==> config.mk <==
export PLATFORM = asap7
export DESIGN_NAME = id_ex_stage
export DESIGN_NICKNAME = d
export VERILOG_FILES = /design/src/rtl/id_ex_stage_pkg.sv /design/src/rtl/id_ex_stage_fwd_mux.sv /design/src/rtl/id_ex_stage.sv
export SDC_FILE = /design/constraint.sdc
export NUM_CORES = 1
export LEC_CHECK = 0
export BUFFER_PORTS_ARGS = -buffer_cell BUFx2_ASAP7_75t_R
export CAP_MARGIN = 15
export CORE_MARGIN = 1
export CORE_UTILIZATION = 26
export CORNER = BC
export CTS_BUF_LIST = BUFx4_ASAP7_75t_R BUFx8_ASAP7_75t_R BUFx16f_ASAP7_75t_R
export DETAILED_ROUTE_END_ITERATION = 10
export GPL_TIMING_DRIVEN = 1
export HOLD_SLACK_MARGIN = 8.0
export PLACE_DENSITY_LB_ADDON = 0.25
export SETUP_SLACK_MARGIN = 10.0
export SLEW_MARGIN = 20
export SYNTH_ARGS = -nofsm -noshare
export SYNTH_HDL_FRONTEND = slang
export SYNTH_SLANG_ARGS = --single-unit
export TNS_END_PERCENT = 30
==> constraint.sdc <==
# times in ps, capacitances in fF
create_clock -name clock -period 290 [get_ports clock]
set_clock_uncertainty 5 [all_clocks]
set_input_delay 72.5 -clock clock [delete_from_list [all_inputs] [get_ports clock]]
set_output_delay 72.5 -clock clock [all_outputs]
set_load 5 [all_outputs]
==> src/rtl/id_ex_stage_pkg.sv <==
// Shared constants for the ID/EX stage: ALU opcodes and forwarding-source encoding.
package id_ex_stage_pkg;

  localparam logic [3:0] ALU_ADD = 4'b0000;
  localparam logic [3:0] ALU_SUB = 4'b0100;
  localparam logic [3:0] ALU_AND = 4'b0001;
  localparam logic [3:0] ALU_OR  = 4'b0101;
  localparam logic [3:0] ALU_XOR = 4'b0010;
  localparam logic [3:0] ALU_LUI = 4'b0110;
  localparam logic [3:0] ALU_SLL = 4'b0011;
  localparam logic [3:0] ALU_SRL = 4'b0111;
  localparam logic [3:0] ALU_SRA = 4'b1111;

  // Where an operand's value comes from this cycle.
  typedef enum logic [1:0] {
    FWD_REG      = 2'd0,
    FWD_EX       = 2'd1,
    FWD_MEM_ALU  = 2'd2,
    FWD_MEM_LOAD = 2'd3
  } fwd_sel_e;

endpackage

==> src/rtl/id_ex_stage_fwd_mux.sv <==
// Forwarding mux for one source operand: EX beats MEM beats register file,
// and register 0 is never forwarded.
module fwd_mux
  import id_ex_stage_pkg::*;
#(
  parameter int W  = 32,
  parameter int RW = 5
) (
  input  logic [RW-1:0] rs,
  input  logic [W-1:0]  q,
  input  logic          ex_wreg,
  input  logic          ex_m2reg,
  input  logic [RW-1:0] ex_rn,
  input  logic [W-1:0]  ex_s,
  input  logic          mem_wreg,
  input  logic          mem_m2reg,
  input  logic [RW-1:0] mem_rn,
  input  logic [W-1:0]  mem_alu,
  input  logic [W-1:0]  mem_mdata,
  output logic [W-1:0]  data
);

  fwd_sel_e sel;

  // Source priority. A load in EX has no data yet, so it is not a forwarding
  // source; the hazard logic stalls instead.
  always_comb begin
    sel = FWD_REG;
    if (ex_wreg && !ex_m2reg && (ex_rn != '0) && (ex_rn == rs))
      sel = FWD_EX;
    else if (mem_wreg && (mem_rn != '0) && (mem_rn == rs))
      sel = mem_m2reg ? FWD_MEM_LOAD : FWD_MEM_ALU;
  end

  // Data select for the chosen source.
  always_comb begin
    case (sel)
      FWD_EX:       data = ex_s;
      FWD_MEM_ALU:  data = mem_alu;
      FWD_MEM_LOAD: data = mem_mdata;
      default:      data = q;
    endcase
  end

endmodule

==> src/rtl/id_ex_stage.sv <==
// Decode-to-execute pipeline register with operand forwarding, load-use
// stall detection and flush handling.
module id_ex_stage
  import id_ex_stage_pkg::*;
#(
  parameter int W  = 32,
  parameter int RW = 5
) (
  input  logic          clock,
  input  logic          reset,
  input  logic          id_valid,
  input  logic [3:0]    id_aluc,
  input  logic          id_shift,
  input  logic          id_aluimm,
  input  logic          id_wreg,
  input  logic          id_m2reg,
  input  logic          id_wmem,
  input  logic          id_usea,
  input  logic          id_useb,
  input  logic [RW-1:0] id_rs,
  input  logic [RW-1:0] id_rt,
  input  logic [RW-1:0] id_rn,
  input  logic [W-1:0]  id_qa,
  input  logic [W-1:0]  id_qb,
  input  logic [W-1:0]  id_imm,
  input  logic [4:0]    id_sa,
  input  logic          flush,
  input  logic          ex_wreg,
  input  logic          ex_m2reg,
  input  logic [RW-1:0] ex_rn,
  input  logic [W-1:0]  ex_s,
  input  logic          mem_wreg,
  input  logic          mem_m2reg,
  input  logic [RW-1:0] mem_rn,
  input  logic [W-1:0]  mem_alu,
  input  logic [W-1:0]  mem_mdata,
  output logic          stall,
  output logic [W-1:0]  ea,
  output logic [W-1:0]  eb,
  output logic [3:0]    ealuc,
  output logic          ewreg,
  output logic          em2reg,
  output logic          ewmem,
  output logic          evalid,
  output logic [RW-1:0] ern,
  output logic [W-1:0]  estore
);

  logic [W-1:0] fa, fb;
  logic         load;

  fwd_mux #(.W(W), .RW(RW)) u_fwd_a (
    .rs(id_rs), .q(id_qa),
    .ex_wreg(ex_wreg), .ex_m2reg(ex_m2reg), .ex_rn(ex_rn), .ex_s(ex_s),
    .mem_wreg(mem_wreg), .mem_m2reg(mem_m2reg), .mem_rn(mem_rn),
    .mem_alu(mem_alu), .mem_mdata(mem_mdata),
    .data(fa)
  );

  fwd_mux #(.W(W), .RW(RW)) u_fwd_b (
    .rs(id_rt), .q(id_qb),
    .ex_wreg(ex_wreg), .ex_m2reg(ex_m2reg), .ex_rn(ex_rn), .ex_s(ex_s),
    .mem_wreg(mem_wreg), .mem_m2reg(mem_m2reg), .mem_rn(mem_rn),
    .mem_alu(mem_alu), .mem_mdata(mem_mdata),
    .data(fb)
  );

  // Load-use hazard: a load in EX targets a register this instruction reads.
  // Flush suppresses it since the instruction is being killed anyway.
  always_comb begin
    stall = id_valid && !flush && ex_wreg && ex_m2reg && (ex_rn != '0) &&
            ((id_usea && (ex_rn == id_rs)) || (id_useb && (ex_rn == id_rt)));
  end

  assign load = id_valid && !flush && !stall;

  // Pipeline register: capture the instruction or load a bubble.
  always_ff @(posedge clock or posedge reset) begin
    if (reset) begin
      evalid <= 1'b0;
      ewreg  <= 1'b0;
      em2reg <= 1'b0;
      ewmem  <= 1'b0;
      ealuc  <= ALU_ADD;
      ern    <= '0;
      ea     <= '0;
      eb     <= '0;
      estore <= '0;
    end else if (load) begin
      evalid <= 1'b1;
      ewreg  <= id_wreg;
      em2reg <= id_m2reg;
      ewmem  <= id_wmem;
      ealuc  <= id_aluc;
      ern    <= id_rn;
      ea     <= id_shift ? {{(W-5){1'b0}}, id_sa} : fa;
      eb     <= id_aluimm ? id_imm : fb;
      estore <= fb;
    end else begin
      evalid <= 1'b0;
      ewreg  <= 1'b0;
      em2reg <= 1'b0;
      ewmem  <= 1'b0;
      ealuc  <= ALU_ADD;
      ern    <= '0;
      ea     <= '0;
      eb     <= '0;
      estore <= '0;
    end
  end

endmodule
==> asap7_excerpts/config.mk <==
# Some lines of asap7/config.mk
# A value set with ?= is a default, which the design's own settings replace.
export DONT_USE_CELLS          = *x1p*_ASAP7* *xp*_ASAP7*
export DONT_USE_CELLS          += SDF* ICG*
export PLACE_DENSITY ?= 0.60
export MIN_ROUTING_LAYER       ?= M2
export MIN_CLK_ROUTING_LAYER   ?= M4
export MAX_ROUTING_LAYER       ?= M7
==> asap7_excerpts/tech.lef <==
# Some lines of asap7/lef/asap7_tech_1x_201209.lef
LAYER M1
  TYPE ROUTING ;
  DIRECTION VERTICAL ;
  PITCH 0.036 ;
  WIDTH 0.018 ;
END M1
LAYER M2
  TYPE ROUTING ;
  DIRECTION HORIZONTAL ;
  WIDTH 0.018 ;
  PITCH 0.045 0.036 ;
END M2
LAYER M3
  TYPE ROUTING ;
  DIRECTION VERTICAL ;
  PITCH 0.036 ;
  WIDTH 0.018 ;
END M3
LAYER M4
  TYPE ROUTING ;
  DIRECTION HORIZONTAL ;
  PITCH 0.048 ;
  WIDTH 0.024 ;
END M4
LAYER M5
  TYPE ROUTING ;
  DIRECTION VERTICAL ;
  PITCH 0.048 ;
  WIDTH 0.024 ;
END M5
LAYER M6
  TYPE ROUTING ;
  DIRECTION HORIZONTAL ;
  PITCH 0.064 ;
  WIDTH 0.032 ;
END M6
LAYER M7
  TYPE ROUTING ;
  DIRECTION VERTICAL ;
  PITCH 0.064 ;
  WIDTH 0.032 ;
  TYPE ROUTING ;
  DIRECTION VERTICAL ;
END M7
# Some lines of asap7/lef/asap7sc7p5t_28_R_1x_220121a.lef
SITE asap7sc7p5t
  CLASS CORE ;
  SIZE 0.054 BY 0.270 ;
END asap7sc7p5t
==> asap7_excerpts/setRC.tcl <==
# Some lines of asap7/setRC.tcl
# kohm/um and fF/um, for estimates until the routed wires are extracted.
set_layer_rc -layer M2 -resistance 4.62311E-02 -capacitance 1.84542E-01
set_layer_rc -layer M3 -resistance 3.63251E-02 -capacitance 1.53955E-01
set_layer_rc -layer M4 -resistance 2.03083E-02 -capacitance 1.89434E-01
set_layer_rc -layer M5 -resistance 1.93005E-02 -capacitance 1.71593E-01
set_layer_rc -layer M6 -resistance 1.18619E-02 -capacitance 1.76146E-01
set_layer_rc -layer M7 -resistance 1.25311E-02 -capacitance 1.47030E-01
set_wire_rc -signal -resistance 3.23151E-02 -capacitance 1.73323E-01
set_wire_rc -clock -resistance 5.13971E-02 -capacitance 1.44549E-01
==> asap7_excerpts/cells.lib <==
/* An excerpt, not the whole library; the values are those that the flow read. Cells: for some kinds
   of gate, the type with the most total area after synthesis. Some cells of the worst setup path
   after layout are included. Delay tables are given for some arcs of that path, cut to the rows and
   columns near its slews and loads. Further tables are examples, with their first few index points
   only. Units and nominal conditions, the same in each file, are given once. Other cells,
   attributes and tables are omitted. */
/* asap7/lib/NLDM/asap7sc7p5t_AO_RVT_FF_nldm_211120.lib.gz */
library (asap7sc7p5t_AO_RVT_FF_nldm_211120) {
  delay_model : table_lookup;
  capacitive_load_unit (1,ff);
  leakage_power_unit : "1pW";
  time_unit : "1ps";
  voltage_unit : "1V";
  nom_temperature : 0;
  nom_voltage : 0.77;
  operating_conditions (PVT_0P77V_0C) {
    process : 1;
    temperature : 0;
    voltage : 0.77;
  }
  cell (AO21x1_ASAP7_75t_R) {
    area : 0.08748;
    leakage_power () {
      value : 82.0151;
    }
    pin (Y) {
      direction : output;
      function : "(A1 * A2) + (B)";
    }
    pin (A1) {
      direction : input;
      capacitance : 0.620008;
      rise_capacitance : 0.620008;
      fall_capacitance : 0.611597;
    }
    pin (A2) {
      direction : input;
      capacitance : 0.634173;
      rise_capacitance : 0.634173;
      fall_capacitance : 0.634001;
    }
    pin (B) {
      direction : input;
      capacitance : 0.634463;
      rise_capacitance : 0.626818;
      fall_capacitance : 0.634463;
    }
  }
}
/* asap7/lib/NLDM/asap7sc7p5t_INVBUF_RVT_FF_nldm_220122.lib.gz */
library (asap7sc7p5t_INVBUF_RVT_FF_nldm_211120) {
  lu_table_template (delay_template_7x7_x1) {
    variable_1 : input_net_transition;
    variable_2 : total_output_net_capacitance;
  }
  cell (BUFx2_ASAP7_75t_R) {
    area : 0.0729;
    pin (Y) {
      direction : output;
      function : "A";
      timing () {
        related_pin : "A";
        timing_sense : positive_unate;
        timing_type : combinational;
        cell_rise (delay_template_7x7_x1) {
          index_1 ("5, 10, 20");
          index_2 ("2.88, 5.76");
          values ( \
            "15.1458, 19.2469", \
            "16.6819, 20.7855", \
            "19.4002, 23.4934" \
          );
        }
      }
    }
    pin (A) {
      direction : input;
      capacitance : 0.577042;
      rise_capacitance : 0.577042;
      fall_capacitance : 0.576706;
    }
  }
  cell (BUFx3_ASAP7_75t_R) {
    area : 0.08748;
    pin (Y) {
      direction : output;
      function : "A";
      timing () {
        related_pin : "A";
        timing_sense : positive_unate;
        timing_type : combinational;
        cell_rise (delay_template_7x7_x1) {
          index_1 ("5, 10, 20");
          index_2 ("1.44, 2.88, 5.76");
          values ( \
            "11.5991, 13.2707, 16.1685", \
            "13.1278, 14.7776, 17.6644", \
            "15.8255, 17.495, 20.3944" \
          );
        }
      }
    }
    pin (A) {
      direction : input;
      capacitance : 0.693513;
      rise_capacitance : 0.693366;
      fall_capacitance : 0.693513;
    }
  }
  cell (INVx1_ASAP7_75t_R) {
    area : 0.04374;
    leakage_power () {
      value : 32.6162;
    }
    pin (Y) {
      direction : output;
      function : "!A";
    }
    pin (A) {
      direction : input;
      capacitance : 0.683716;
      rise_capacitance : 0.683678;
      fall_capacitance : 0.683716;
    }
  }
}
/* asap7/lib/NLDM/asap7sc7p5t_OA_RVT_FF_nldm_211120.lib.gz */
library (asap7sc7p5t_OA_RVT_FF_nldm_211120) {
  lu_table_template (delay_template_7x7_x1) {
    variable_1 : input_net_transition;
    variable_2 : total_output_net_capacitance;
  }
  cell (OA211x2_ASAP7_75t_R) {
    area : 0.11664;
    leakage_power () {
      value : 109.87;
    }
    pin (Y) {
      direction : output;
      function : "(A1 * B * C) + (A2 * B * C)";
      timing () {
        related_pin : "A2";
        timing_sense : positive_unate;
        timing_type : combinational;
        cell_rise (delay_template_7x7_x1) {
          index_1 ("5, 10");
          index_2 ("1.44, 2.88, 5.76");
          values ( \
            "18.9111, 21.8162, 26.5838", \
            "20.1129, 22.9737, 27.7527" \
          );
        }
      }
    }
    pin (A1) {
      direction : input;
      capacitance : 0.541166;
      rise_capacitance : 0.536639;
      fall_capacitance : 0.541166;
    }
    pin (A2) {
      direction : input;
      capacitance : 0.570419;
      rise_capacitance : 0.570067;
      fall_capacitance : 0.570419;
    }
    pin (B) {
      direction : input;
      capacitance : 0.437017;
      rise_capacitance : 0.437017;
      fall_capacitance : 0.430291;
    }
    pin (C) {
      direction : input;
      capacitance : 0.447261;
      rise_capacitance : 0.447261;
      fall_capacitance : 0.439142;
    }
  }
}
/* asap7/lib/NLDM/asap7sc7p5t_SIMPLE_RVT_FF_nldm_211120.lib.gz */
library (asap7sc7p5t_SIMPLE_RVT_FF_nldm_250407) {
  lu_table_template (delay_template_7x7) {
    variable_1 : input_net_transition;
    variable_2 : total_output_net_capacitance;
  }
  cell (AND2x2_ASAP7_75t_R) {
    area : 0.08748;
    pin (Y) {
      direction : output;
      function : "(A * B)";
      timing () {
        related_pin : "B";
        timing_sense : positive_unate;
        timing_type : combinational;
        cell_rise (delay_template_7x7) {
          index_1 ("10, 20");
          index_2 ("1.44, 2.88");
          values ( \
            "16.0074, 18.5079", \
            "18.674, 21.1732" \
          );
        }
      }
    }
    pin (A) {
      direction : input;
      capacitance : 0.565527;
      rise_capacitance : 0.565527;
      fall_capacitance : 0.554236;
    }
    pin (B) {
      direction : input;
      capacitance : 0.577011;
      rise_capacitance : 0.576139;
      fall_capacitance : 0.577011;
    }
  }
  cell (AND3x1_ASAP7_75t_R) {
    area : 0.08748;
    cell_leakage_power : 64.4823;
    leakage_power () {
      value : 64.4823;
    }
    pin (Y) {
      direction : output;
      function : "(A * B * C)";
    }
    pin (A) {
      direction : input;
      capacitance : 0.653322;
      rise_capacitance : 0.652422;
      fall_capacitance : 0.653322;
    }
    pin (B) {
      direction : input;
      capacitance : 0.612447;
      rise_capacitance : 0.612447;
      fall_capacitance : 0.601276;
    }
    pin (C) {
      direction : input;
      capacitance : 0.645417;
      rise_capacitance : 0.645417;
      fall_capacitance : 0.633478;
    }
  }
  cell (AND5x2_ASAP7_75t_R) {
    area : 0.2916;
    pin (Y) {
      direction : output;
      function : "(A * B * C * D * E)";
      timing () {
        related_pin : "E";
        timing_sense : positive_unate;
        timing_type : combinational;
        cell_rise (delay_template_7x7) {
          index_1 ("5, 10");
          index_2 ("5.76, 11.52");
          values ( \
            "35.9003, 44.987", \
            "36.7176, 45.8078" \
          );
        }
      }
    }
    pin (A) {
      direction : input;
      capacitance : 1.08663;
      rise_capacitance : 1.08328;
      fall_capacitance : 1.08663;
    }
    pin (B) {
      direction : input;
      capacitance : 1.0386;
      rise_capacitance : 1.0386;
      fall_capacitance : 1.00759;
    }
    pin (C) {
      direction : input;
      capacitance : 1.07039;
      rise_capacitance : 1.07039;
      fall_capacitance : 1.03911;
    }
    pin (D) {
      direction : input;
      capacitance : 1.03709;
      rise_capacitance : 1.03709;
      fall_capacitance : 1.00225;
    }
    pin (E) {
      direction : input;
      capacitance : 1.02537;
      rise_capacitance : 1.02537;
      fall_capacitance : 0.990492;
    }
  }
  cell (XNOR2x2_ASAP7_75t_R) {
    area : 0.16038;
    pin (Y) {
      direction : output;
      function : "(A * B) + (!A * !B)";
      timing () {
        related_pin : "A";
        timing_sense : non_unate;
        timing_type : combinational;
        cell_rise (delay_template_7x7) {
          index_1 ("5, 10, 20");
          index_2 ("1.44, 2.88");
          values ( \
            "20.7353, 23.0027", \
            "21.8907, 24.1635", \
            "23.9129, 26.1828" \
          );
        }
      }
    }
    pin (A) {
      direction : input;
      capacitance : 1.08224;
      rise_capacitance : 1.07583;
      fall_capacitance : 1.08224;
    }
    pin (B) {
      direction : input;
      capacitance : 1.01434;
      rise_capacitance : 1.01434;
      fall_capacitance : 0.918217;
    }
  }
}
/* asap7/lib/NLDM/asap7sc7p5t_SEQ_RVT_FF_nldm_220123.lib */
library (asap7sc7p5t_SEQ_RVT_FF_nldm_220123) {
  power_lut_template (passive_power_template_7x1) {
    variable_1 : input_transition_time;
  }
  cell (DFFASRHQNx1_ASAP7_75t_R) {
    area : 0.37908;
    leakage_power () {
      value : 190.671;
    }
    pin (QN) {
      direction : output;
      function : "IQN";
    }
    pin (CLK) {
      direction : input;
      capacitance : 0.503152;
      rise_capacitance : 0.503152;
      fall_capacitance : 0.502958;
      internal_power () {
        when : "(!D * !RESETN * !SETN * !QN)";
        rise_power (passive_power_template_7x1) {
          index_1 ("5, 10, 20");
          values ( \
            "0.3345, 0.32966, 0.324972" \
          );
        }
      }
    }
    pin (D) {
      direction : input;
      capacitance : 0.623429;
      rise_capacitance : 0.623429;
      fall_capacitance : 0.620511;
    }
    pin (RESETN) {
      direction : input;
      capacitance : 0.802909;
      rise_capacitance : 0.802909;
      fall_capacitance : 0.800303;
    }
    pin (SETN) {
      direction : input;
      capacitance : 1.16446;
      rise_capacitance : 1.16211;
      fall_capacitance : 1.16446;
    }
    ff (IQN,IQNN) {
      clear : "!SETN";
      clocked_on : "CLK";
      next_state : "!D";
      preset : "!RESETN";
    }
  }
}
Use of the excerpt's cells after synthesis
cells by type
  cell                           number  area of all instances (sq um)
  DFFASRHQNx1                    109     41.320
  AO21x1                         87      7.611
  AND3x1                         75      6.561
  AND2x2                         69      6.036
  INVx1                          120     5.249
  OA211x2                        33      3.849
  BUFx2                          40      2.916
  XNOR2x2                        16      2.566
  BUFx3                          11      0.962
  AND5x2                         2       0.583
  types not in the excerpt (24)  201     26.157
  all cells                      763     103.810

Slew, load and delay along the final worst setup path
Extracted parasitics: loads include the wires, and delays are computed at the effective capacitance, not at the whole load.

launch
  path kind = input-to-output
  input arrival = 72.5 ps

arcs
  cell     pins     edge in and out  wire delay to the input (ps)  input transition (ps)  fanout  load capacitance (fF)  arc delay (ps)
  BUFx2    A to Y   rise to rise     0.0                           0.1                    5       4.53                   15.7
  XNOR2x2  A to Y   rise to rise     0.3                           17.2                   1       1.07                   22.7
  AND5x2   E to Y   rise to rise     0.1                           7.8                    3       2.85                   31.7
  AND2x2   B to Y   rise to rise     0.1                           16.1                   2       1.89                   18.4
  OA211x2  A2 to Y  rise to rise     0.1                           9.9                    1       0.96                   19.1
  BUFx3    A to Y   rise to rise     0.1                           8.6                    1       5.54                   16.5

end of the path
  arrival = 198.4 ps
  data required time = 212.5 ps
  setup slack = 14.1 ps

==> flow_summary.yaml <==
run_status:
  status: "completed"
pwr:
  p_per_area_nw_per_um2: 8030
  p_sw_uw: 442
  vdd_drop_max_uv: 2240
  clock_power_share: 0.284
  p_int_uw: 675
  p_comb_frac: 0.369
  p_sw_frac: 0.396
  cellLeakagePower_nw: 72.1
  seqPwrFrac: 0.346
place:
  io_buffers: 350
  dp_hpwl_mm: 3.09
  place.gp.congestion: 0.596
  placed_cells_incl_taps: 1340
layout:
  mostFrequentLayoutCells: "BUFx2 (349), INVx1 (119), DFFASRHQNx1 (109), TIEHIx1 (109), AO21x1 (87)"
  fin_nets: 1446
  fill_cells: 2030
  num_antenna_cells: 0
  final_layout_size_suffix_gt1_frac: 0.527
  flow.area_growth_from_synthesis_pct: 34.0
  layout_commonest_cell: "BUFx2"
  finalNonFillerCells: 1356
synthesis:
  synth.distinct_cells: 34
  synth_area_leaders: "DFFASRHQNx1 (40%), AO21x1 (7.3%), AND3x1 (6.3%)"
  synth_top_cell_by_area: "DFFASRHQNx1"
  syn_area_um2: 104
  syn_inst: 763
  syn-mean-instance-area_um2: 0.136
  ys.warnings.count: 1
  yosys.area.top_type_share: 0.398
  postSynthRegisterBits: 109
  yosysSeqAreaShare: 0.398
grt:
  grt_pass1_wl_mm: 5.42
  grt.total_usage: 0.0939
  overflow: 0
  grt_start_max_net_pins: 48
  grt_pass1_vias: 8662
clock_tree:
  cts_tree: "built"
  clk_pin_slew_ps: 25
  postCtsHoldBufs: 0
  cts_sinks: 109
  cts_root_buf: "BUFx4"
  cts_htree_levels: 3
  max-clock-path-buffers: 2
  cts_resized: 0
  cts_setup_buffers: 0
  cts_buffers: 9
sta:
  tns_ps: 0
  rsz0062_at_grt: "no"
  setup_viol: 0
  finalCriticalPeriod_ps: 276
  finalHoldViolCount: 0
  report.final.slew_viol_count: 0
  finalCritPeriodShare: 0.951
  slew_headroom: 0.659
  fmax_mhz: 3620
  worst_slew_pin_slew_ps: 109
floorplanning:
  start_util: 0.264
  rows: 73
  fp.dieW_um: 22.0
  ios: 351
  dieArea_um2: 483
  core_area_um2: 393
  die_y_um: 22.0
route:
  wirelength_mm: 3.84
  drt-vias-per-instance: 6.91
  num_vias: 9371
  drc: 0
  final_antenna_net_count: 0
  drt_iter0_markers: 187
  route.m3.wl_mm: 1.62
  drt_pass1_iterations: 4
  m2_length_mm: 1.47
  wire_per_inst_um: 2.83
  m4_length_um: 442
worst_setup_path:
  cpPeakStageDelay_ps: 32
  startpoint: "ex_rn[2]"
  crit_path_start_kind: "primary input"
  crit_path_end: "stall"
  crit_path_end_kind: "output port"
  cp_max_fo: 5
  path_cells: "BUFx2 > XNOR2x2 > AND5x2 > AND2x2 > OA211x2 > BUFx3"
  critPathKind: "in2out"
  crit_slowest_cell: "AND5x2"
  worst_ep_required_time_ps: 213
  cp.arrival_ps: 198
hold_path:
  min_path_type: "in2async"
flow_run:
  drv_cap: 0
worst max-delay path, delay by kind of cell:
family	cells	cell delay, ps
simple gates	2	50
compound gates	1	19
xor+xnor	1	23
buf+inv	2	32
flip-flops by register name, summed over array words and instances (netlist names):
name    count
ea         32
ealuc       4
eb         32
em2reg      1
ern         5
estore     32
evalid      1
ewmem       1
ewreg       1
layer usage:
metal  global-route usage  share of wire  vias up
M1                      -              -     3390
M2                  0.209           0.38     5042
M3                  0.167           0.42      714
M4                 0.0407           0.11      219
M5                 0.0493          0.081        4
M6                      0              0        2
M7                      0        0.00052        -
synth_stat cells (all sizes together):
cell / number
AO221: 2
OA21: 22
AND2: 75
OA211: 33
OR3: 36
OA221: 3
AO32: 17
OR2: 34
AOI221: 2
OAI21: 1
AND3: 77
AND4: 9
OA222: 13
TIEHI: 1
INV: 120
AO31: 26
XNOR2: 16
NAND2: 6
BUF: 60
XOR2: 7
AND5: 3
DFFASRHQN: 109
OR5: 4
AO21: 87
logic make-up (layout without fill, tap and decap cells):
kind of cell | Yosys count | after routing | share of synthesized area
and+or+nand+nor | 244 | 244 | 0.219
buffers and inverters | 180 | 519 | 0.101
DFF | 109 | 109 | 0.398
AOI/OAI and AO/OA | 206 | 206 | 0.246
other | 1 | 109 | 0.000421
xor gates and xnor gates | 23 | 23 | 0.0355
worst min-delay path by stage:
stage	start	end	slack, ps	depth (start not counted)
6_report	reset	eb[18]$_DFF_PP0_	16	2
5_1_grt	reset	ealuc[1]$_DFF_PP0_	12	2
3_3_place_gp	reset	em2reg$_DFF_PP0_	78	2
2_1_floorplan	id_aluc[0]	ealuc[0]$_DFF_PP0_	66	1
3_5_place_dp	reset	em2reg$_DFF_PP0_	78	2
4_1_cts	reset	em2reg$_DFF_PP0_	13	2
area by class of cell:
| class | instances | area [um2] | area share |
|---|---|---|---|
| tie cells | 109 | 4.77 | 0.0343 |
| multi-input cells | 473 | 51.9 | 0.373 |
| repair buffers | 383 | 29.3 | 0.211 |
| flip-flops and latches | 109 | 41.3 | 0.297 |
| clock inverters | 7 | 1.31 | 0.00943 |
| clock buffers | 9 | 0.919 | 0.00660 |
| inverters | 120 | 5.26 | 0.0378 |
| well taps | 146 | 4.26 | 0.0306 |
power by group through the flow:
stage               combinational (mW)  clock [mW]  sequential, mW
CTS                              0.415       0.326           0.387
detailed placement               0.414           0           0.399
global placement                 0.414           0           0.399
floorplan                        0.266           0           0.399
finish                           0.413       0.318           0.387
global route                     0.431       0.341           0.389
stage by stage:
step,hold WS [ps],total power [mW],instance area (um2),worst slack (ps),utilization
6_report,16.0,1.12,139,14.1,0.354
5_1_grt,11.9,1.16,139,11.9,0.354
4_1_cts,13.3,1.13,139,11.2,0.354
3_5_place_dp,77.7,0.813,137,3.53,0.349
3_3_place_gp,77.7,0.812,137,4.70,0.349
2_1_floorplan,66.3,0.664,109,11.4,-
Power figures use the tool's default switching activity.
